This design was run with modified .lib files in place of the original ASAP7 PDK's. Gate delays, capacitances and power were changed (see the excerpt below), so these are not the results of the original ASAP7. The PDK's .lef, .gds and wire RC files are unchanged.

File: src/rtl/anton_neopixel_decoder_if.sv
// Pixel-buffer write port and frame status of the NeoPixel receive decoder.
// The decoder drives the bus (master); the pixel buffer / status logic consumes it (slave).
interface anton_neopixel_decoder_if #(
  parameter int BUFFER_BITS = 8
);
  logic [BUFFER_BITS-1:0] pixelAddr;
  logic [7:0]             pixelData;
  logic                   pixelWrite;
  logic                   frameDone;
  logic [BUFFER_BITS-1:0] pixelCount;
  logic                   glitchErr;
  logic                   overflowErr;

  modport master (
    output pixelAddr, pixelData, pixelWrite, frameDone, pixelCount, glitchErr, overflowErr
  );

  modport slave (
    input pixelAddr, pixelData, pixelWrite, frameDone, pixelCount, glitchErr, overflowErr
  );
endinterface

File: src/rtl/anton_neopixel_decoder.sv
// NeoPixel (WS2812-style) receive decoder: classifies high pulses as '0'/'1', assembles
// 24-bit GRB pixels and writes them into a pixel buffer laid out like the stream TX buffer.
// Optional: define NEOPIXEL_DECODER_GLITCH_FILTER_EN for a 3-sample majority filter
// behind the synchronizer (+2 cycles latency, single-clock spikes removed).
`ifndef BUFFER_END_DEFAULT
`define BUFFER_END_DEFAULT 255
`endif
`ifndef CLOG2
`define CLOG2(x) $clog2(x)
`endif

module anton_neopixel_decoder #(
  parameter int BUFFER_END    = `BUFFER_END_DEFAULT,
  parameter int ONE_THRESHOLD = 4,
  parameter int MIN_HIGH      = 1,
  parameter int MAX_HIGH      = 7,
  parameter int RESET_CYCLES  = 40
) (
  input  logic clk7mhz,
  input  logic syncReset,
  input  logic neoDataIn,
  input  logic regCtrl32bit,
  input  logic regCtrlRun,
  anton_neopixel_decoder_if.master pixBus
);
  localparam int BUFFER_BITS = `CLOG2(BUFFER_END + 1);
  localparam int HW = $clog2(MAX_HIGH + 2);
  localparam int LW = $clog2(RESET_CYCLES + 1);
  localparam int PW = BUFFER_BITS + 1;
  localparam int AW = PW + 2;

  localparam logic [HW-1:0] MAX_H    = HW'(MAX_HIGH);
  localparam logic [HW-1:0] MIN_H    = HW'(MIN_HIGH);
  localparam logic [HW-1:0] ONE_T    = HW'(ONE_THRESHOLD);
  localparam logic [LW-1:0] LATCH_M1 = LW'(RESET_CYCLES - 1);
  localparam logic [AW-1:0] ADDR_END = AW'(BUFFER_END);

  localparam logic [1:0] WAIT_LATCH = 2'd0;
  localparam logic [1:0] IDLE       = 2'd1;
  localparam logic [1:0] HIGH       = 2'd2;
  localparam logic [1:0] LOW        = 2'd3;

  logic [1:0]             syncReg;
  logic                   lineIn;
  logic [1:0]             state;
  logic [HW-1:0]          highCnt;
  logic [LW-1:0]          lowCnt;
  logic [4:0]             bitIdx;
  logic [21:0]            shiftReg;
  logic [PW-1:0]          pix;
  logic                   mode32;
  logic                   gotBit;
  logic [BUFFER_BITS-1:0] addrReg;
  logic [7:0]             dataReg;
  logic                   writeReg;
  logic                   doneReg;
  logic [BUFFER_BITS-1:0] countReg;
  logic                   glitchReg;
  logic                   overflowReg;

  // Two-flop synchronizer for the asynchronous data pin
  always_ff @(posedge clk7mhz) begin
    if (syncReset) syncReg <= '0;
    else           syncReg <= {syncReg[0], neoDataIn};
  end

`ifdef NEOPIXEL_DECODER_GLITCH_FILTER_EN
  logic [1:0] hist;
  logic       filtered;

  // 3-sample majority vote: a lone one-clock spike never wins
  always_ff @(posedge clk7mhz) begin
    if (syncReset) begin
      hist     <= '0;
      filtered <= 1'b0;
    end else begin
      hist     <= {hist[0], syncReg[1]};
      filtered <= (syncReg[1] & hist[0]) | (syncReg[1] & hist[1]) | (hist[0] & hist[1]);
    end
  end
  assign lineIn = filtered;
`else
  assign lineIn = syncReg[1];
`endif

  logic            bitVal;
  logic [7:0]      newByte;
  logic [7:0]      packed8;
  logic [PW-1:0]   pixInc;
  logic [PW-1:0]   pixNext;
  logic            wrNeeded;
  logic [AW-1:0]   wrAddr;
  logic [7:0]      wrByte;

  // Bit/byte assembly and buffer address selection for the bit being completed now
  always_comb begin
    bitVal  = (highCnt >= ONE_T);
    newByte = {shiftReg[6:0], bitVal};
    // shiftReg[i] holds wire bit r(22-i) when bit 23 completes
    packed8 = {shiftReg[6], shiftReg[3], shiftReg[21], shiftReg[19],
               shiftReg[17], shiftReg[14], shiftReg[11], shiftReg[9]};
    pixInc  = pix + 1'b1;
    // MSB is sticky so a wrapped pixel counter can never alias back into the buffer
    pixNext = {pix[PW-1] | pixInc[PW-1], pixInc[PW-2:0]};
    wrNeeded = 1'b0;
    wrAddr   = '0;
    wrByte   = newByte;
    if (mode32) begin
      case (bitIdx)
        5'd7:  begin wrNeeded = 1'b1; wrAddr = {pix, 2'b01}; end
        5'd15: begin wrNeeded = 1'b1; wrAddr = {pix, 2'b00}; end
        5'd23: begin wrNeeded = 1'b1; wrAddr = {pix, 2'b10}; end
        default: ;
      endcase
    end else if (bitIdx == 5'd23) begin
      wrNeeded = 1'b1;
      wrAddr   = AW'(pix);
      wrByte   = packed8;
    end
  end

  // Pulse classification FSM, pixel assembly and buffer writes
  always_ff @(posedge clk7mhz) begin
    if (syncReset) begin
      state       <= WAIT_LATCH;
      highCnt     <= '0;
      lowCnt      <= '0;
      bitIdx      <= '0;
      shiftReg    <= '0;
      pix         <= '0;
      mode32      <= 1'b0;
      gotBit      <= 1'b0;
      addrReg     <= '0;
      dataReg     <= '0;
      writeReg    <= 1'b0;
      doneReg     <= 1'b0;
      countReg    <= '0;
      glitchReg   <= 1'b0;
      overflowReg <= 1'b0;
    end else begin
      writeReg <= 1'b0;
      doneReg  <= 1'b0;
      if (!regCtrlRun) begin
        state  <= WAIT_LATCH;
        lowCnt <= '0;
      end else begin
        case (state)
          WAIT_LATCH: begin
            if (lineIn) begin
              lowCnt <= '0;
            end else if (lowCnt == LATCH_M1) begin
              state  <= IDLE;
              lowCnt <= '0;
            end else begin
              lowCnt <= lowCnt + 1'b1;
            end
          end
          IDLE: begin
            if (lineIn) begin
              state       <= HIGH;
              highCnt     <= HW'(1);
              mode32      <= regCtrl32bit;
              glitchReg   <= 1'b0;
              overflowReg <= 1'b0;
              bitIdx      <= '0;
              shiftReg    <= '0;
              pix         <= '0;
              gotBit      <= 1'b0;
            end
          end
          HIGH: begin
            if (lineIn) begin
              // Reaching MAX_HIGH+1 aborts at once, so an over-long pulse never gets to a fall
              if (highCnt == MAX_H) begin
                glitchReg <= 1'b1;
                state     <= WAIT_LATCH;
                lowCnt    <= '0;
              end else begin
                highCnt <= highCnt + 1'b1;
              end
            end else begin
              state  <= LOW;
              lowCnt <= LW'(1);
              if (highCnt < MIN_H) begin
                glitchReg <= 1'b1;
              end else begin
                shiftReg <= {shiftReg[20:0], bitVal};
                gotBit   <= 1'b1;
                if (bitIdx == 5'd23) begin
                  bitIdx <= '0;
                  pix    <= pixNext;
                end else begin
                  bitIdx <= bitIdx + 1'b1;
                end
                if (wrNeeded) begin
                  if (wrAddr > ADDR_END) begin
                    overflowReg <= 1'b1;
                  end else begin
                    writeReg <= 1'b1;
                    addrReg  <= wrAddr[BUFFER_BITS-1:0];
                    dataReg  <= wrByte;
                  end
                end
              end
            end
          end
          default: begin // LOW
            if (lineIn) begin
              state   <= HIGH;
              highCnt <= HW'(1);
            end else if (lowCnt == LATCH_M1) begin
              state <= IDLE;
              if (gotBit) begin
                doneReg  <= 1'b1;
                countReg <= pix[BUFFER_BITS-1:0];
              end
            end else begin
              lowCnt <= lowCnt + 1'b1;
            end
          end
        endcase
      end
    end
  end

  assign pixBus.pixelAddr   = addrReg;
  assign pixBus.pixelData   = dataReg;
  assign pixBus.pixelWrite  = writeReg;
  assign pixBus.frameDone   = doneReg;
  assign pixBus.pixelCount  = countReg;
  assign pixBus.glitchErr   = glitchReg;
  assign pixBus.overflowErr = overflowReg;
endmodule

File: src/flat_wrapper.sv
// flat-port wrapper written by rule: the top's interface ports become plain ports
module anton_neopixel_decoder_flat 
#(
  parameter int BUFFER_END    = `BUFFER_END_DEFAULT,
  parameter int ONE_THRESHOLD = 4,
  parameter int MIN_HIGH      = 1,
  parameter int MAX_HIGH      = 7,
  parameter int RESET_CYCLES  = 40
)
  (clk7mhz, syncReset, neoDataIn, regCtrl32bit, regCtrlRun, pixBus_pixelAddr, pixBus_pixelData, pixBus_pixelWrite, pixBus_frameDone, pixBus_pixelCount, pixBus_glitchErr, pixBus_overflowErr);
  anton_neopixel_decoder_if #(.BUFFER_BITS(8)) pixBus_i ();
  input  logic clk7mhz;
  input  logic syncReset;
  input  logic neoDataIn;
  input  logic regCtrl32bit;
  input  logic regCtrlRun;
  output wire logic [$bits(pixBus_i.pixelAddr)-1:0] pixBus_pixelAddr;
  output wire logic [$bits(pixBus_i.pixelData)-1:0] pixBus_pixelData;
  output wire logic [$bits(pixBus_i.pixelWrite)-1:0] pixBus_pixelWrite;
  output wire logic [$bits(pixBus_i.frameDone)-1:0] pixBus_frameDone;
  output wire logic [$bits(pixBus_i.pixelCount)-1:0] pixBus_pixelCount;
  output wire logic [$bits(pixBus_i.glitchErr)-1:0] pixBus_glitchErr;
  output wire logic [$bits(pixBus_i.overflowErr)-1:0] pixBus_overflowErr;
  assign pixBus_pixelAddr = pixBus_i.pixelAddr;
  assign pixBus_pixelData = pixBus_i.pixelData;
  assign pixBus_pixelWrite = pixBus_i.pixelWrite;
  assign pixBus_frameDone = pixBus_i.frameDone;
  assign pixBus_pixelCount = pixBus_i.pixelCount;
  assign pixBus_glitchErr = pixBus_i.glitchErr;
  assign pixBus_overflowErr = pixBus_i.overflowErr;
  anton_neopixel_decoder #(.BUFFER_END(BUFFER_END), .ONE_THRESHOLD(ONE_THRESHOLD), .MIN_HIGH(MIN_HIGH), .MAX_HIGH(MAX_HIGH), .RESET_CYCLES(RESET_CYCLES)) u_core (.clk7mhz(clk7mhz), .syncReset(syncReset), .neoDataIn(neoDataIn), .regCtrl32bit(regCtrl32bit), .regCtrlRun(regCtrlRun), .pixBus(pixBus_i));
endmodule
File: config.mk
export PLATFORM = asap7
export DESIGN_NAME = anton_neopixel_decoder_flat
export DESIGN_NICKNAME = d
export VERILOG_FILES = /design/src/rtl/anton_neopixel_decoder_if.sv /design/src/rtl/anton_neopixel_decoder.sv /design/src/flat_wrapper.sv
export SDC_FILE = /design/constraint.sdc
export NUM_CORES = 1
export LEC_CHECK = 0
export ABC_AREA = 1
export BUFFER_PORTS_ARGS = -buffer_cell BUFx2_ASAP7_75t_R
export CORE_ASPECT_RATIO = 0.8
export CORE_MARGIN = 1
export CORE_UTILIZATION = 30
export CORNER = TC
export DETAILED_ROUTE_END_ITERATION = 10
export PLACE_DENSITY = 0.57
export SETUP_SLACK_MARGIN = 15.0
export SLEW_MARGIN = 25
export SYNTH_ARGS = -nofsm -noshare
export SYNTH_HDL_FRONTEND = slang
export SYNTH_SLANG_ARGS = --single-unit
export TC_NLDM_LIB_FILES = /design/modified/asap7sc7p5t_AO_RVT_TT_nldm_211120.lib /design/modified/asap7sc7p5t_INVBUF_RVT_TT_nldm_220122.lib /design/modified/asap7sc7p5t_OA_RVT_TT_nldm_211120.lib /design/modified/asap7sc7p5t_SIMPLE_RVT_TT_nldm_211120.lib /design/modified/asap7sc7p5t_SEQ_RVT_TT_nldm_220123.lib
File: constraint.sdc
# times in ps, capacitances in fF
create_clock -name clk7mhz -period 575 [get_ports clk7mhz]
set_clock_uncertainty 5 [all_clocks]
set_input_delay 57.5 -clock clk7mhz [delete_from_list [all_inputs] [get_ports clk7mhz]]
set_output_delay 57.5 -clock clk7mhz [all_outputs]
set_load 3 [all_outputs]
File: asap7_excerpts/config.mk
# Excerpt of asap7/config.mk
# A value set with ?= is a default, which the design's own settings replace.
export DONT_USE_CELLS          = *x1p*_ASAP7* *xp*_ASAP7*
export DONT_USE_CELLS          += SDF* ICG*
export IO_PLACER_H             ?= M4
export IO_PLACER_V             ?= M5
export MIN_ROUTING_LAYER       ?= M2
export MIN_CLK_ROUTING_LAYER   ?= M4
export MAX_ROUTING_LAYER       ?= M7
File: asap7_excerpts/tech.lef
# Excerpt of asap7/lef/asap7_tech_1x_201209.lef
LAYER M1
  TYPE ROUTING ;
  DIRECTION VERTICAL ;
  PITCH 0.036 ;
  WIDTH 0.018 ;
END M1
LAYER M2
  TYPE ROUTING ;
  DIRECTION HORIZONTAL ;
  WIDTH 0.018 ;
  PITCH 0.045 0.036 ;
END M2
LAYER M3
  TYPE ROUTING ;
  DIRECTION VERTICAL ;
  PITCH 0.036 ;
  WIDTH 0.018 ;
END M3
LAYER M4
  TYPE ROUTING ;
  DIRECTION HORIZONTAL ;
  PITCH 0.048 ;
  WIDTH 0.024 ;
END M4
LAYER M5
  TYPE ROUTING ;
  DIRECTION VERTICAL ;
  PITCH 0.048 ;
  WIDTH 0.024 ;
END M5
LAYER M6
  TYPE ROUTING ;
  DIRECTION HORIZONTAL ;
  PITCH 0.064 ;
  WIDTH 0.032 ;
END M6
LAYER M7
  TYPE ROUTING ;
  DIRECTION VERTICAL ;
  PITCH 0.064 ;
  WIDTH 0.032 ;
  TYPE ROUTING ;
  DIRECTION VERTICAL ;
END M7
# Excerpt of asap7/lef/asap7sc7p5t_28_R_1x_220121a.lef
SITE asap7sc7p5t
  CLASS CORE ;
  SIZE 0.054 BY 0.270 ;
END asap7sc7p5t
File: asap7_excerpts/setRC.tcl
# Excerpt of asap7/setRC.tcl
# kohm/um and fF/um, for estimates until the routed wires are extracted.
set_layer_rc -layer M2 -resistance 4.62311E-02 -capacitance 1.84542E-01
set_layer_rc -layer M3 -resistance 3.63251E-02 -capacitance 1.53955E-01
set_layer_rc -layer M4 -resistance 2.03083E-02 -capacitance 1.89434E-01
set_layer_rc -layer M5 -resistance 1.93005E-02 -capacitance 1.71593E-01
set_layer_rc -layer M6 -resistance 1.18619E-02 -capacitance 1.76146E-01
set_layer_rc -layer M7 -resistance 1.25311E-02 -capacitance 1.47030E-01
set_wire_rc -signal -resistance 3.23151E-02 -capacitance 1.73323E-01
set_wire_rc -clock -resistance 5.13971E-02 -capacitance 1.44549E-01
File: asap7_excerpts/modified/cells.lib
/* Modified .lib (not the original ASAP7 values) */
/* Excerpt of the modified library that the flow read. Cells: for some kinds of gate, the type with
   the most total area after synthesis of run 1. Some cells of the worst setup path after synthesis
   of run 1 are included. Delay tables are given for some arcs of that path, cut to the rows and
   columns near its slews and loads. Further tables are examples, with their first few index points
   only. Units and nominal conditions, the same in each file, are given once. Other cells,
   attributes and tables are omitted. */
/* /design/modified/asap7sc7p5t_AO_RVT_TT_nldm_211120.lib (modified) */
library (asap7sc7p5t_AO_RVT_TT_nldm_211120) {
  delay_model : table_lookup;
  capacitive_load_unit (1,ff);
  leakage_power_unit : "1pW";
  time_unit : "1ps";
  voltage_unit : "1V";
  nom_voltage : 0.7;
  lu_table_template (delay_template_7x7_x1) {
    variable_1 : input_net_transition;
    variable_2 : total_output_net_capacitance;
  }
  cell (AOI21x1_ASAP7_75t_R) {
    area : 0.11664;
    leakage_power () {
      value : 142.194;
    }
    pin (Y) {
      direction : output;
      function : "(!A1 * !B) + (!A2 * !B)";
      timing () {
        related_pin : "A1";
        timing_sense : negative_unate;
        timing_type : combinational;
        cell_rise (delay_template_7x7_x1) {
          index_1 ("5, 10");
          index_2 ("0.36, 0.72, 1.44");
          values ( \
            "14.8854, 17.6692, 23.0181", \
            "17.1575, 19.9149, 25.2958" \
          );
        }
      }
    }
    pin (A1) {
      direction : input;
      capacitance : 1.33502;
      rise_capacitance : 1.3186;
      fall_capacitance : 1.33502;
    }
    pin (A2) {
      direction : input;
      capacitance : 1.15595;
      rise_capacitance : 1.15595;
      fall_capacitance : 1.15496;
    }
    pin (B) {
      direction : input;
      capacitance : 1.36124;
      rise_capacitance : 1.36124;
      fall_capacitance : 1.35888;
    }
  }
}
/* /design/modified/asap7sc7p5t_INVBUF_RVT_TT_nldm_220122.lib (modified) */
library (asap7sc7p5t_INVBUF_RVT_TT_nldm_211120) {
  lu_table_template (delay_template_7x7_x1) {
    variable_1 : input_net_transition;
    variable_2 : total_output_net_capacitance;
  }
  power_lut_template (power_template_7x7_x1) {
    variable_1 : input_transition_time;
    variable_2 : total_output_net_capacitance;
  }
  cell (BUFx2_ASAP7_75t_R) {
    area : 0.0729;
    leakage_power () {
      value : 84.5841;
    }
    pin (Y) {
      direction : output;
      function : "A";
    }
    pin (A) {
      direction : input;
      capacitance : 0.464823;
      rise_capacitance : 0.464823;
      fall_capacitance : 0.46478;
    }
  }
  cell (BUFx6f_ASAP7_75t_R) {
    area : 0.1458;
    pin (Y) {
      direction : output;
      function : "A";
      timing () {
        related_pin : "A";
        timing_sense : positive_unate;
        timing_type : combinational;
        cell_fall (delay_template_7x7_x1) {
          index_1 ("20, 40, 80");
          index_2 ("2.88, 5.76, 11.52, 23.04");
          values ( \
            "40.3948, 44.6099, 51.7687, 64.5092", \
            "51.82, 56.2444, 63.6519, 76.4968", \
            "67.5991, 72.4153, 80.1319, 93.3096" \
          );
        }
      }
    }
    pin (A) {
      direction : input;
      capacitance : 1.0465;
      rise_capacitance : 1.04547;
      fall_capacitance : 1.0465;
    }
  }
  cell (INVx1_ASAP7_75t_R) {
    area : 0.04374;
    leakage_power () {
      value : 40.927;
    }
    pin (Y) {
      direction : output;
      function : "!A";
      internal_power () {
        related_pin : "A";
        rise_power (power_template_7x7_x1) {
          index_1 ("5, 10, 20");
          index_2 ("0.72, 1.44, 2.88");
          values ( \
            "0.0765929, 0.0785969, 0.0799508", \
            "0.0732293, 0.0751199, 0.0756989", \
            "0.07205, 0.0732451, 0.0756208" \
          );
        }
      }
    }
    pin (A) {
      direction : input;
      capacitance : 0.626127;
      rise_capacitance : 0.626127;
      fall_capacitance : 0.625843;
    }
  }
  cell (INVx4_ASAP7_75t_R) {
    area : 0.08748;
    pin (Y) {
      direction : output;
      function : "!A";
      timing () {
        related_pin : "A";
        timing_sense : negative_unate;
        timing_type : combinational;
        cell_rise (delay_template_7x7_x1) {
          index_1 ("20, 40");
          index_2 ("5.76, 11.52");
          values ( \
            "21.6769, 30.3956", \
            "29.2994, 40.6415" \
          );
        }
      }
    }
    pin (A) {
      direction : input;
      capacitance : 2.35981;
      rise_capacitance : 2.35946;
      fall_capacitance : 2.35981;
    }
  }
}
/* /design/modified/asap7sc7p5t_OA_RVT_TT_nldm_211120.lib (modified) */
library (asap7sc7p5t_OA_RVT_TT_nldm_211120) {
  lu_table_template (delay_template_7x7_x1) {
    variable_1 : input_net_transition;
    variable_2 : total_output_net_capacitance;
  }
  cell (OA21x2_ASAP7_75t_R) {
    area : 0.10206;
    leakage_power () {
      value : 147.592;
    }
    pin (Y) {
      direction : output;
      function : "(A1 * B) + (A2 * B)";
      timing () {
        related_pin : "A1";
        timing_sense : positive_unate;
        timing_type : combinational;
        cell_rise (delay_template_7x7_x1) {
          index_1 ("10, 20");
          index_2 ("1.44, 2.88");
          values ( \
            "45.5542, 52.9783", \
            "52.2227, 59.534" \
          );
        }
      }
    }
    pin (A1) {
      direction : input;
      capacitance : 0.532497;
      rise_capacitance : 0.525259;
      fall_capacitance : 0.532497;
    }
    pin (A2) {
      direction : input;
      capacitance : 0.561495;
      rise_capacitance : 0.560567;
      fall_capacitance : 0.561495;
    }
    pin (B) {
      direction : input;
      capacitance : 0.549748;
      rise_capacitance : 0.549748;
      fall_capacitance : 0.542507;
    }
  }
}
/* /design/modified/asap7sc7p5t_SIMPLE_RVT_TT_nldm_211120.lib (modified) */
library (asap7sc7p5t_SIMPLE_RVT_TT_nldm_211120) {
  lu_table_template (delay_template_7x7_x1) {
    variable_1 : input_net_transition;
    variable_2 : total_output_net_capacitance;
  }
  power_lut_template (power_template_7x7_x1) {
    variable_1 : input_transition_time;
    variable_2 : total_output_net_capacitance;
  }
  cell (AND2x2_ASAP7_75t_R) {
    area : 0.08748;
    pin (Y) {
      direction : output;
      function : "(A * B)";
      timing () {
        related_pin : "B";
        timing_sense : positive_unate;
        timing_type : combinational;
        cell_fall (delay_template_7x7_x1) {
          index_1 ("40, 80");
          index_2 ("1.44, 2.88, 5.76");
          values ( \
            "35.7658, 39.4763, 45.6164", \
            "46.3207, 50.2736, 56.7682" \
          );
        }
      }
    }
    pin (A) {
      direction : input;
      capacitance : 0.521992;
      rise_capacitance : 0.521992;
      fall_capacitance : 0.507711;
    }
    pin (B) {
      direction : input;
      capacitance : 0.568428;
      rise_capacitance : 0.568107;
      fall_capacitance : 0.568428;
    }
  }
  cell (AND3x1_ASAP7_75t_R) {
    area : 0.08748;
    leakage_power () {
      value : 107.813;
    }
    pin (Y) {
      direction : output;
      function : "(A * B * C)";
    }
    pin (A) {
      direction : input;
      capacitance : 0.636935;
      rise_capacitance : 0.63623;
      fall_capacitance : 0.636935;
    }
    pin (B) {
      direction : input;
      capacitance : 0.597256;
      rise_capacitance : 0.597256;
      fall_capacitance : 0.584389;
    }
    pin (C) {
      direction : input;
      capacitance : 0.596473;
      rise_capacitance : 0.596473;
      fall_capacitance : 0.582419;
    }
  }
  cell (NAND2x1_ASAP7_75t_R) {
    area : 0.08748;
    leakage_power () {
      value : 120.431;
    }
    pin (Y) {
      direction : output;
      function : "(!A) + (!B)";
      timing () {
        related_pin : "A";
        timing_sense : negative_unate;
        timing_type : combinational;
        cell_rise (delay_template_7x7_x1) {
          index_1 ("5, 10");
          index_2 ("0.72, 1.44");
          values ( \
            "18.2637, 23.4807", \
            "21.2828, 26.671" \
          );
        }
      }
    }
    pin (A) {
      direction : input;
      capacitance : 1.17832;
      rise_capacitance : 1.17832;
      fall_capacitance : 1.13523;
    }
    pin (B) {
      direction : input;
      capacitance : 1.17849;
      rise_capacitance : 1.17672;
      fall_capacitance : 1.17849;
    }
  }
  cell (NOR2x1_ASAP7_75t_R) {
    area : 0.08748;
    leakage_power () {
      value : 51.6996;
    }
    pin (Y) {
      direction : output;
      function : "(!A * !B)";
      timing () {
        related_pin : "B";
        timing_sense : negative_unate;
        timing_type : combinational;
        cell_rise (delay_template_7x7_x1) {
          index_1 ("20, 40, 80");
          index_2 ("0.72, 1.44");
          values ( \
            "14.2424, 18.3572", \
            "18.1837, 23.6801", \
            "23.0843, 30.5753" \
          );
        }
      }
      internal_power () {
        related_pin : "B";
        rise_power (power_template_7x7_x1) {
          index_1 ("5, 10, 20");
          index_2 ("0.72, 1.44");
          values ( \
            "0.177903, 0.18139", \
            "0.172263, 0.177628", \
            "0.16839, 0.171249" \
          );
        }
      }
    }
    pin (A) {
      direction : input;
      capacitance : 1.23167;
      rise_capacitance : 1.1854;
      fall_capacitance : 1.23167;
    }
    pin (B) {
      direction : input;
      capacitance : 1.25113;
      rise_capacitance : 1.25113;
      fall_capacitance : 1.24809;
    }
  }
  cell (NOR2x2_ASAP7_75t_R) {
    area : 0.1458;
    pin (Y) {
      direction : output;
      function : "(!A * !B)";
      timing () {
        related_pin : "B";
        timing_sense : negative_unate;
        timing_type : combinational;
        cell_fall (delay_template_7x7_x1) {
          index_1 ("20, 40");
          index_2 ("5.76, 11.52");
          values ( \
            "23.2193, 34.1482", \
            "30.5576, 42.4647" \
          );
        }
      }
    }
    pin (A) {
      direction : input;
      capacitance : 2.37487;
      rise_capacitance : 2.29105;
      fall_capacitance : 2.37487;
    }
    pin (B) {
      direction : input;
      capacitance : 2.52252;
      rise_capacitance : 2.52252;
      fall_capacitance : 2.51353;
    }
  }
  cell (OR3x1_ASAP7_75t_R) {
    area : 0.08748;
    leakage_power () {
      value : 90.8836;
    }
    pin (Y) {
      direction : output;
      function : "(A) + (B) + (C)";
      timing () {
        related_pin : "A";
        timing_sense : positive_unate;
        timing_type : combinational;
        cell_rise (delay_template_7x7_x1) {
          index_1 ("5, 10");
          index_2 ("0.72, 1.44");
          values ( \
            "13.8369, 17.0196", \
            "15.5796, 18.7563" \
          );
        }
      }
    }
    pin (A) {
      direction : input;
      capacitance : 0.485037;
      rise_capacitance : 0.485037;
      fall_capacitance : 0.483318;
    }
    pin (B) {
      direction : input;
      capacitance : 0.453511;
      rise_capacitance : 0.444229;
      fall_capacitance : 0.453511;
    }
    pin (C) {
      direction : input;
      capacitance : 0.453745;
      rise_capacitance : 0.443598;
      fall_capacitance : 0.453745;
    }
  }
  cell (XOR2x2_ASAP7_75t_R) {
    area : 0.16038;
    leakage_power () {
      value : 193.829;
    }
    pin (Y) {
      direction : output;
      function : "(A * !B) + (!A * B)";
      timing () {
        related_pin : "A";
        timing_sense : positive_unate;
        timing_type : combinational;
        when : "!B";
        cell_rise (delay_template_7x7_x1) {
          index_1 ("5, 10");
          index_2 ("1.44, 2.88, 5.76");
          values ( \
            "38.9715, 45.5809, 56.9083", \
            "41.0123, 47.6172, 58.9444" \
          );
        }
      }
    }
    pin (A) {
      direction : input;
      capacitance : 0.948462;
      rise_capacitance : 0.864321;
      fall_capacitance : 0.948462;
    }
    pin (B) {
      direction : input;
      capacitance : 1.00119;
      rise_capacitance : 1.00119;
      fall_capacitance : 0.993267;
    }
  }
}
/* /design/modified/asap7sc7p5t_SEQ_RVT_TT_nldm_220123.lib (modified) */
library (asap7sc7p5t_SEQ_RVT_TT_nldm_220123) {
  lu_table_template (delay_template_7x7) {
    variable_1 : input_net_transition;
    variable_2 : total_output_net_capacitance;
  }
  power_lut_template (passive_power_template_7x1) {
    variable_1 : input_transition_time;
  }
  cell (DFFHQNx1_ASAP7_75t_R) {
    area : 0.2916;
    leakage_power () {
      value : 243.521;
    }
    pin (QN) {
      direction : output;
      function : "IQN";
      timing () {
        related_pin : "CLK";
        timing_sense : non_unate;
        timing_type : rising_edge;
        cell_fall (delay_template_7x7) {
          index_1 ("5, 10");
          index_2 ("0.72, 1.44, 2.88");
          values ( \
            "59.0155, 65.8178, 76.6284", \
            "61.2759, 68.0765, 78.888" \
          );
        }
      }
    }
    pin (CLK) {
      direction : input;
      capacitance : 0.422515;
      rise_capacitance : 0.422276;
      fall_capacitance : 0.422515;
      internal_power () {
        when : "(!D * !QN)";
        fall_power (passive_power_template_7x1) {
          index_1 ("5, 10");
          values ( \
            "0.430378, 0.427804" \
          );
        }
      }
    }
    pin (D) {
      direction : input;
      capacitance : 0.497352;
      rise_capacitance : 0.497352;
      fall_capacitance : 0.494578;
    }
    ff (IQN,IQNN) {
      clocked_on : "CLK";
      next_state : "!D";
    }
  }
}
Results with the modified .lib:
# Use of the excerpt's cells after synthesis of run 1
[synth_cell_usage]
columns = ["cell_type", "count", "total_area_um2"]
rows = [
  ["DFFHQNx1", 80, 23.328],
  ["NOR2x1", 119, 10.410],
  ["INVx1", 66, 2.887],
  ["OR3x1", 27, 2.362],
  ["OA21x2", 23, 2.347],
  ["AND3x1", 26, 2.274],
  ["AOI21x1", 17, 1.983],
  ["AND2x2", 22, 1.925],
  ["NAND2x1", 17, 1.487],
  ["NOR2x2", 10, 1.458],
  ["BUFx2", 17, 1.239],
  ["BUFx6f", 7, 1.021],
  ["XOR2x2", 4, 0.642],
  ["INVx4", 1, 0.087],
  ["types not in the excerpt (17)", 88, 11.824],
  ["all cells", 524, 65.275],
]

# Cell delays on the worst setup path before layout of run 1
# OpenSTA, ideal clock, no wires.
[synth_path_start]
path_type = "register -> register"
launch_clock_arrival_ps = 0.0
[synth_arcs]
columns = ["cell_type", "arc", "edge_in_out", "in_slew_ps", "load_fF", "arc_delay_ps", "out_arrival_ps"]
rows = [
  ["DFFHQNx1", "CLK to QN", "rise to fall", 0.0, 1.05, 59.8, 59.8],
  ["BUFx6f", "A to Y", "fall to fall", 28.0, 5.71, 49.2, 109.0],
  ["INVx4", "A to Y", "fall to rise", 22.2, 7.09, 24.6, 133.6],
  ["NOR2x2", "B to Y", "rise to fall", 29.9, 8.52, 32.3, 166.0],
  ["AND2x2", "B to Y", "fall to fall", 47.5, 1.23, 37.2, 203.2],
  ["NOR2x1", "A to Y", "fall to rise", 12.2, 4.07, 28.9, 232.1],
  ["NOR2x2", "A to Y", "rise to fall", 48.8, 9.65, 43.2, 275.3],
  ["BUFx6f", "A to Y", "fall to fall", 51.7, 12.48, 69.6, 344.8],
  ["NOR2x1", "B to Y", "fall to rise", 38.1, 0.53, 16.4, 361.2],
  ["OA21x2", "A1 to Y", "rise to rise", 19.6, 0.50, 47.2, 408.3],
]
[synth_capture]
arrival_time_ps = 408.3
t_required_ps = 541.9
setup_slack_ps = 133.5

Results with the modified .lib:
==> results.cfg, run 1 <==
[status]
outcome = finished, final reports clean

[clocking]
cts_setup_buffers = 0
cts_buffers = 9
clk_path_buf_depth = 2
clock_latency_ps = 130
path_clk_slew_ps = 43
ctsHoldBuffers = 6
htree_levels = 3
clkSinkCount = 80
cts_root_buf = BUFx4
cts_tree = built
ctsResizeCount = 0

[critical_path]
path_max_fanout = 25
end_kind = flip-flop
cp.buffers_inverters = 1
critPathSlowestCell = DFFHQNx1
worstPathArrival_ps = 629
crit_path_frequent_cell = NOR2x2
path_class = reg -> reg
crit_required_ps = 677
cp-start-kind = flip-flop
cp_top_family = simple AND/OR/NAND/NOR gates
cpPeakStageDelay_ps = 103
path_cells = OR3x1, OR4x1, INVx8, NOR2x2, NOR2x2, NOR2x1, NOR3x1

[yosys]
syn_nets = 529
syn_inst = 524
synthesis.area_um2 = 65.3
synth.area.top_cells = DFFHQNx1, NOR2x1, NOR3x1, INVx1, OR3x1
synth_area_leader_cell = DFFHQNx1
yosysSeqAreaShare_pct = 35.7
ys_warn_count = 1
synth_seq_cells = 80
postSynthAreaPerCell_um2 = 0.125
synthDistinctLibCells = 31
synth.top_cell.area_share_pct = 35.7

[power_and_ir_drop]
p_int_mw = 0.164
seq_power_share_pct = 55.4
p_sw_share_pct = 26.0
power_frac_clock_pct = 40.2
power_leakage_nw = 57.5
ir_drop_mv = 1.58
switching_power_mw = 0.0578
power-per-cell-area_nw_per_um2 = 3200
combPwrFrac_pct = 4.4

[detailed_routing]
drc = 0
drt_wl_total_um = 1120
dr.pass1.iters = 4
viasPerCell = 6.19
vias = 4006
wl_per_cell_um = 1.72
drtIter0Drc = 81
drtAntennaViolNets = 0

[global_routing]
gr-total-overflow = 0
grt_usage_pct = 5.03
grt_pass1_wl_um = 1810
grt_pass1_vias = 3757
grt_max_degree = 40

[floorplanning]
die_w_um = 18.5
die_y_um = 15.2
ioPinCount = 33
rows = 48
coreArea_um2 = 213
start_util_pct = 30.7
die_area_um2 = 281

[sta]
relSlewSlack_pct = 28.2
finalHoldViolations = 0
post-route-period-util_pct = 91.5
setup_viol = 0
slew_violations = 0
setup_tns_ps = 0
rsz0062_at_grt = no
timing.hold.ws_ps = 14.1
tightest_slew_ps = 230
timing.fmax_mhz = 1900
fin_crit_ps = 526

[placement]
gp_congestion = 0.547
dp_hpwl_um = 834
dp_cells = 624
placed_area_um2 = 67.3
io_buffers = 32

[cells_and_area]
fin_cells = 647
final_common_cell = NOR2x1
syn2layout_area_growth_pct = 6.41
final_cell_mix = NOR2x1, DFFHQNx1, INVx1
post_route_cells_drive_above_1_share_pct = 24.5
antenna_cells = 0
nets = 552
final_area_um2 = 69.5

[hold_path]
hold_path.class = in -> reg

[flow_run]
cap_violations = 0
==> per-stage QoR <==
stage / total power, mW / worst slack (ps) / util, %
2_1_floorplan: 0.136 / 134 / -
3_3_place_gp: 0.138 / 71.8 / 31.7
3_5_place_dp: 0.138 / 66.0 / 31.7
4_1_cts: 0.225 / 53.3 / 32.5
5_1_grt: 0.230 / 30.2 / 32.6
6_report: 0.222 / 48.6 / 32.6
==> cell families (layout without fill, tap and decap cells) <==
| group | count (synthesis) | after routing | share of synthesized area (%) |
|---|---|---|---|
| xor gates and xnor gates | 4 | 4 | 0.983 |
| AOI/OAI and AO/OA | 72 | 72 | 13.1 |
| buffers and inverters | 103 | 130 | 10.5 |
| and+or+nand+nor | 265 | 265 | 39.7 |
| DFF | 80 | 80 | 35.7 |
==> metal layers <==
layer	vias up	GRT usage (%)	wire (um)
M3	128	8.76	484
M2	2156	12.5	535
M5	0	1.18	18
M7	-	0	0
M6	0	0	0
M1	1701	-	-
M4	21	2.21	78
==> power by group through the flow <==
stage	clock [mW]	sequential [mW]	combinational (mW)
6_report	0.0893	0.123	0.00978
3_3_place_gp	0	0.129	0.00918
3_5_place_dp	0	0.129	0.00925
5_1_grt	0.0968	0.123	0.0104
4_1_cts	0.0917	0.123	0.00996
2_1_floorplan	0	0.129	0.00774
==> final timing paths <==
check	startpoint	endpoint	slack [ps]	depth (start not counted)
setup / recovery	u_core.bitIdx[0]	u_core.pixBus.pixelData[4]	49	7
setup reg to reg	u_core.bitIdx[0]	u_core.pixBus.pixelData[4]	49	7
hold / removal	regCtrl32bit	u_core.mode32	14	3
hold reg to reg	u_core.syncReg[0]	u_core.syncReg[1]	59	1
==> synthesized netlist by cell type <==
cell / n
AOI21x1: 17
AND4x1: 6
OR3x1: 27
AND3x1: 26
BUFx6f: 7
OAI22x1: 2
AOI211x1: 9
AND2x2: 22
INVx3: 1
XOR2x2: 4
DFFHQNx1: 80
NOR2x1: 119
BUFx2: 17
BUFx3: 4
OR2x2: 6
INVx1: 66
AOI22x1: 5
AO21x1: 9
INVx4: 1
BUFx12f: 3
AO22x1: 1
NOR2x2: 10
INVx2: 2
OR4x1: 3
INVx8: 1
NAND2x1: 17
OAI21x1: 6
BUFx4f: 1
OA21x2: 23
NOR3x1: 24
AND2x4: 5
==> worst reg2reg max path: stages (launching register included) <==
cell      delay [ps]
DFFHQNx1         103
OR3x1             51
OR4x1             89
INVx8             48
NOR2x2            29
NOR2x2            96
NOR2x1            60
NOR3x1            23
==> sequential cells by signal (all words and copies together) (netlist names) <==
name,flops
u_core.lowCnt,6
u_core.pixBus.pixelCount,8
u_core.pixBus.frameDone,1
u_core.state,2
u_core.mode32,1
u_core.pixBus.glitchErr,1
u_core.bitIdx,5
u_core.syncReg,2
u_core.highCnt,4
u_core.pixBus.overflowErr,1
u_core.gotBit,1
u_core.shiftReg,22
u_core.pixBus.pixelData,8
u_core.pix,9
u_core.pixBus.pixelAddr,8
u_core.pixBus.pixelWrite,1
==> final cells by class <==
class / count / area [um2]
inverter: 71 / 3.32
sequential: 80 / 23.3
multi-input combinational: 341 / 35.1
timing repair buffer: 44 / 3.50
clock inverter: 4 / 0.233
tap: 96 / 2.80
clock buffer: 11 / 1.15
fill: 993 / 143
(Power assumes the default switching activity.)
==> run 2, diff against run 1 <==
--- a/config.mk
+++ b/config.mk
@@ -7,5 +7,4 @@
 export LEC_CHECK = 0
 export ABC_AREA = 1
-export BUFFER_PORTS_ARGS = -buffer_cell BUFx2_ASAP7_75t_R
 export CORE_ASPECT_RATIO = 0.8
 export CORE_MARGIN = 1
@@ -13,5 +12,7 @@
 export CORNER = TC
 export DETAILED_ROUTE_END_ITERATION = 10
-export PLACE_DENSITY = 0.57
+export DONT_BUFFER_PORTS = 1
+export GPL_TIMING_DRIVEN = 0
+export PLACE_DENSITY = 0.56
 export SETUP_SLACK_MARGIN = 15.0
 export SLEW_MARGIN = 25
==> constraint.sdc (replaced) <==
# times in ps, capacitances in fF
create_clock -name clk7mhz -period 575 [get_ports clk7mhz]
set_clock_uncertainty 5 [all_clocks]
set_input_delay 0 -clock clk7mhz [delete_from_list [all_inputs] [get_ports clk7mhz]]
set_output_delay 0 -clock clk7mhz [all_outputs]
set_load 3 [all_outputs]
Results with the modified .lib:
==> results.cfg, run 2 (synthesis results as in run 1) <==
[clocking]
clk_path_buf_depth = 2
ctsResizeCount = 0
clock_latency_ps = 132
cts_setup_buffers = 0
htree_levels = 3
path_clk_slew_ps = 49
clkSinkCount = 80
cts_buffers = 9
cts_root_buf = BUFx4
cts_tree = built

[power_and_ir_drop]
power-per-cell-area_nw_per_um2 = 3700
ir_drop_mv = 2.19
power_leakage_nw = 60.8

[placement]
io_buffers = 0
dp_hpwl_um = 900
gp_congestion = 0.527
pre_cts_ws_ps = 90.4

[critical_path]
regToRegSetupSlack_ps = 73
crit_required_ps = 682
path_max_fanout = 10
critPathSlowestCell = DFFHQNx1
worstPathArrival_ps = 609
worst_r2r_path_depth = 10
path_cells = BUFx6f, INVx4, NOR2x2, INVx3, NOR2x1, NOR2x2, BUFx6f, AND4x1, NOR2x1, NOR2x1
cp-start-kind = flip-flop
cpPeakStageDelay_ps = 79
path_class = reg -> reg
cp.buffers_inverters = 4
cp_top_family = simple AND/OR/NAND/NOR gates
crit_path_frequent_cell = NOR2x1
end_kind = flip-flop
cp.depth = 10

[floorplanning]
die_y_um = 15.2
ioPinCount = 33
die_area_um2 = 281
die_w_um = 18.5
start_util_pct = 30.7
coreArea_um2 = 213
rows = 48

[sta]
relSlewSlack_pct = 49.1
setup_tns_ps = 0
finalHoldViolations = 0
fin_crit_ps = 502
rsz0062_at_grt = no
slew_violations = 0
finalWorstSetupSlack_ps = 73.0
timing.fmax_mhz = 1990
setup_viol = 0
post-route-period-util_pct = 87.3
tightest_slew_ps = 163

[global_routing]
grt_usage_pct = 5.46
grt_max_degree = 16
grt_pass1_vias = 3810
grt_pass1_wl_um = 1940
use_m4_pct = 2.22
gr-total-overflow = 0
busiest_layer = M2
grt_use_m2_pct = 13.7
use_m3_pct = 9.47

[cells_and_area]
reg_top3 = u_core.shiftReg x22, u_core.pix x9
syn2layout_area_growth_pct = 10.1
final_cell_mix = NOR2x1, DFFHQNx1, INVx1
largest_register_ffs = 22
post_route_cells_drive_above_1_share_pct = 25.3
regMostFlops = u_core.shiftReg
fillers = 981
nets = 558
final_common_cell = NOR2x1
antenna_cells = 0

[detailed_routing]
viasPerCell = 6.23
vias = 4075
wl_per_cell_um = 1.84
drtAntennaViolNets = 0
drc = 0
dr.pass1.iters = 4
drtIter0Drc = 67
drt_wl_total_um = 1200

[hold_path]
holdPathStages = 6
hold_path.class = in -> reg

[status]
outcome = finished, final reports clean

[flow_run]
cap_violations = 0
## run 2: final cells by class
| cell class | count | area, um2 | share of cell area, % |
|---|---|---|---|
| Buffer | 32 | 3.51 | 4.89 |
| Clock buffer | 11 | 1.79 | 2.50 |
| Clock inverter | 5 | 0.656 | 0.913 |
| Inverter | 71 | 3.31 | 4.61 |
| Multi-Input combinational cell | 341 | 35.1 | 48.9 |
| Sequential cell | 80 | 23.3 | 32.5 |
| Tap cell | 96 | 2.80 | 3.90 |
| Timing Repair Buffer | 18 | 1.31 | 1.83 |
## run 2: per-layer routing
metal  up-vias  part of all wire (%)  routed length [um]
M3         133                    43                 512
M4          24                   7.1                  85
M1        1714                     -                   -
M7           -                     0                   0
M2        2204                    48                 576
M6           0                     0                   0
M5           0                   2.5                  30
## run 2: through the flow
stage	hold slack, ps	instances	util, %	total power, mW	area, um2
after floorplan	2.02	524	-	0.136	65.3
after global placement	2.41	620	32.0	0.138	68.1
after detailed placement	2.55	620	32.0	0.138	68.1
after CTS	2.43	654	33.8	0.269	71.8
after global routing	2.06	654	33.8	0.274	71.8
final	7.94	654	33.8	0.266	71.8
## run 2: repair_timing
| item | in CTS | in global routing |
|---|---|---|
| endpoints found under the setup margin | 0 | 0 |
| hold buffers | 18 | 0 |
| hold endpoints to repair | 44 | 0 |
## run 2: path summary, 6_finish.rpt
path,startpoint,end
setup / recovery,u_core.state[0],u_core.pix[1]
hold reg to reg,u_core.syncReg[0],u_core.syncReg[1]
setup reg to reg,u_core.state[0],u_core.pix[1]
hold / removal,regCtrlRun,u_core.pixBus.glitchErr
## run 2: where the power goes
part | switching, mW | total [mW] | internal (mW) | leakage, nW
Clock | 0.0601 | 0.132 | 0.0718 | 1.97
Sequential | 0.000488 | 0.123 | 0.122 | 18.6
Combinational | 0.00719 | 0.0109 | 0.00367 | 40.3
Total | 0.0678 | 0.266 | 0.198 | 60.8
## run 2: tightest hold or removal path: cells and delay by family
kind | cells | cell delay [ps]
AO/OA/AOI/OAI | 1 | 16
buffers and inverters | 2 | 72
AND/OR/NAND/NOR | 3 | 80
==> run 3, diff against run 2 <==
Settings changed: ABC_AREA 1 to unset.
Results with the modified .lib:
==> results.cfg, run 3 <==
[status]
outcome = finished, final reports clean

[yosys]
synthFlopType = DFFHQNx1
syn_inst = 464
yosys-top-cells-count = DFFHQNx1, BUFx2, INVx1, NAND2x1, AND2x2
postSynthAreaPerCell_um2 = 0.126
synth.top_cell.area_share_pct = 39.9
async_flop_share_pct = 0
synthDistinctLibCells = 28
synth.most_common_cell = DFFHQNx1
synth_seq_cells = 80
synth_area_leader_cell = DFFHQNx1
synthesis.area_um2 = 58.5
yosysSeqAreaShare_pct = 39.9
syn_nets = 469
synth.area.top_cells = DFFHQNx1, BUFx2, OAI22x1, OA211x2, NAND2x1
ys_warn_count = 1

[sta]
setup_tns_ps = 0
relSlewSlack_pct = 60.8
fin_crit_ps = 550
tightest_slew_ps = 126
timing.fmax_mhz = 1820
setup_viol = 0
post-route-period-util_pct = 95.7
finalHoldViolations = 0
slew_violations = 0
rsz0062_at_grt = yes

[floorplanning]
coreArea_um2 = 189
die_area_um2 = 255
rows = 45
ioPinCount = 33
die_y_um = 14.5
die_w_um = 17.6
start_util_pct = 30.9

[cells_and_area]
final_common_cell = DFFHQNx1
final_cell_mix = DFFHQNx1, BUFx2, INVx1
antenna_cells = 0
nets = 492
post_route_cells_drive_above_1_share_pct = 36.6
reg_top3 = u_core.shiftReg x22, u_core.pix x9
final_area_um2 = 64.3
largest_register_ffs = 22
regMostFlops = u_core.shiftReg
fillers = 890
syn2layout_area_growth_pct = 9.90

[critical_path]
path_max_fanout = 10
cp-start-kind = flip-flop
path_class = reg -> reg
cp_top_family = buffers and inverters
critPathSlowestCell = BUFx3
cp.depth = 8
cpPeakStageDelay_ps = 92
worst_r2r_path_depth = 8
regToRegSetupSlack_ps = 25
end_kind = flip-flop
crit_required_ps = 686
worstPathArrival_ps = 661
r2r_start = u_core.highCnt[0]
cp.buffers_inverters = 4
crit_path_frequent_cell = BUFx2
r2r-end = u_core.shiftReg[15]
path_cells = BUFx2, AND4x1, OR4x1, BUFx2, BUFx2, BUFx3, OAI22x1, AND2x2

[clocking]
htree_levels = 3
clk_path_buf_depth = 2
path_clk_slew_ps = 49
cts_tree = built
cts_buffers = 9
cts_root_buf = BUFx4
clkSinkCount = 80
clock_latency_ps = 129

[global_routing]
grt_pass1_wl_um = 1810
gr-total-overflow = 0
grt_usage_pct = 5.50
grt_max_degree = 15
grt_pass1_vias = 3712

[power_and_ir_drop]
power_leakage_nw = 58.7
power-per-cell-area_nw_per_um2 = 3820
ir_drop_mv = 1.09

[hold_path]
hold_path.class = in -> reg
min_to = u_core.pixBus.pixelData[5]
hp-start = syncReset
holdPathStages = 5

[detailed_routing]
drtAntennaViolNets = 0
drt_wl_total_um = 1120
drtIter0Drc = 145
vias = 3998
drc = 0
viasPerCell = 6.87
dr.pass1.iters = 3
wl_per_cell_um = 1.92

[flow_run]
cap_violations = 0

[placement]
io_buffers = 0
placed_area_um2 = 61.1
gp_congestion = 0.558
dp_hpwl_um = 808
[run 3: per-stage QoR]
| step | hold WS, ps | worst slack, ps | total power, mW | instances | util [%] |
|---|---|---|---|---|---|
| after global placement | 1.31 | -10.3 | 0.137 | 554 | 32.3 |
| after floorplan | 0.821 | 29.3 | 0.136 | 464 | - |
| after CTS | 19.2 | 2.72 | 0.248 | 582 | 33.9 |
| after detailed placement | 1.46 | -10.8 | 0.137 | 554 | 32.3 |
| after global routing | 17.0 | 5.82 | 0.254 | 582 | 34.0 |
| final | 26.5 | 24.5 | 0.246 | 582 | 34.0 |
[run 3: worst register-to-register path, stage delays in order (launching register included)]
cell and delay (ps):
DFFHQNx1 73, BUFx2 62, AND4x1 35, OR4x1 39, BUFx2 57, BUFx2 86, BUFx3 95, OAI22x1 51
AND2x2 36
[run 3: logic make-up (layout without fill, tap and decap cells)]
logic type / Yosys count / after routing / share of synthesized area, %
flip-flops: 80 / 80 / 39.9
buffers and inverters: 118 / 146 / 12.5
AO/OA/AOI/OAI: 129 / 129 / 25.8
AND/OR/NAND/NOR: 135 / 135 / 21.2
XOR/XNOR: 2 / 2 / 0.549
[run 3: power breakdown]
part	internal [mW]	switching, mW
Clock	0.0558	0.0575
Combinational	0.00392	0.00570
Sequential	0.122	0.000286
Total	0.182	0.0634
[run 3: area by class of cell]
class / instances / area (um2) / share of cell area, %
plain buffers: 62 / 5.02 / 7.81
clock buffers: 11 / 1.47 / 2.29
clock inverters: 5 / 0.408 / 0.635
inverters: 55 / 2.43 / 3.79
multi-input cells: 266 / 28.0 / 43.6
flip-flops and latches: 80 / 23.3 / 36.3
well taps: 90 / 2.62 / 4.08
repair buffers: 13 / 0.977 / 1.52
[run 3: worst max path at each step]
stage                       from  slack (ps)                    endpoint
6_report       u_core.highCnt[0]          25         u_core.shiftReg[15]
3_5_place_dp     u_core.state[1]         -11               u_core.pix[4]
4_1_cts        u_core.highCnt[0]           3         u_core.shiftReg[16]
5_1_grt        u_core.highCnt[0]           6          u_core.shiftReg[3]
3_3_place_gp     u_core.state[1]         -10               u_core.pix[4]
2_1_floorplan   u_core.bitIdx[0]          29  u_core.pixBus.pixelAddr[0]
[run 3: routing by layer]
layer | global-route usage [%] | routed length [um]
M4 | 1.82 | 68
M5 | 1.20 | 25
M2 | 13.8 | 512
M7 | 0 | 0
M3 | 10.1 | 514
M6 | 0 | 0
[run 3: repair_timing]
action | 4_1_cts | 5_1_grt
hold endpoints to repair | 17 | 0
pin swaps | 2 | 2
hold buffers | 11 | 0
endpoints found under the setup margin | 27 | 25
setup buffers | 1 | 1
resized for setup | 7 | 6
cloned | 0 | 0
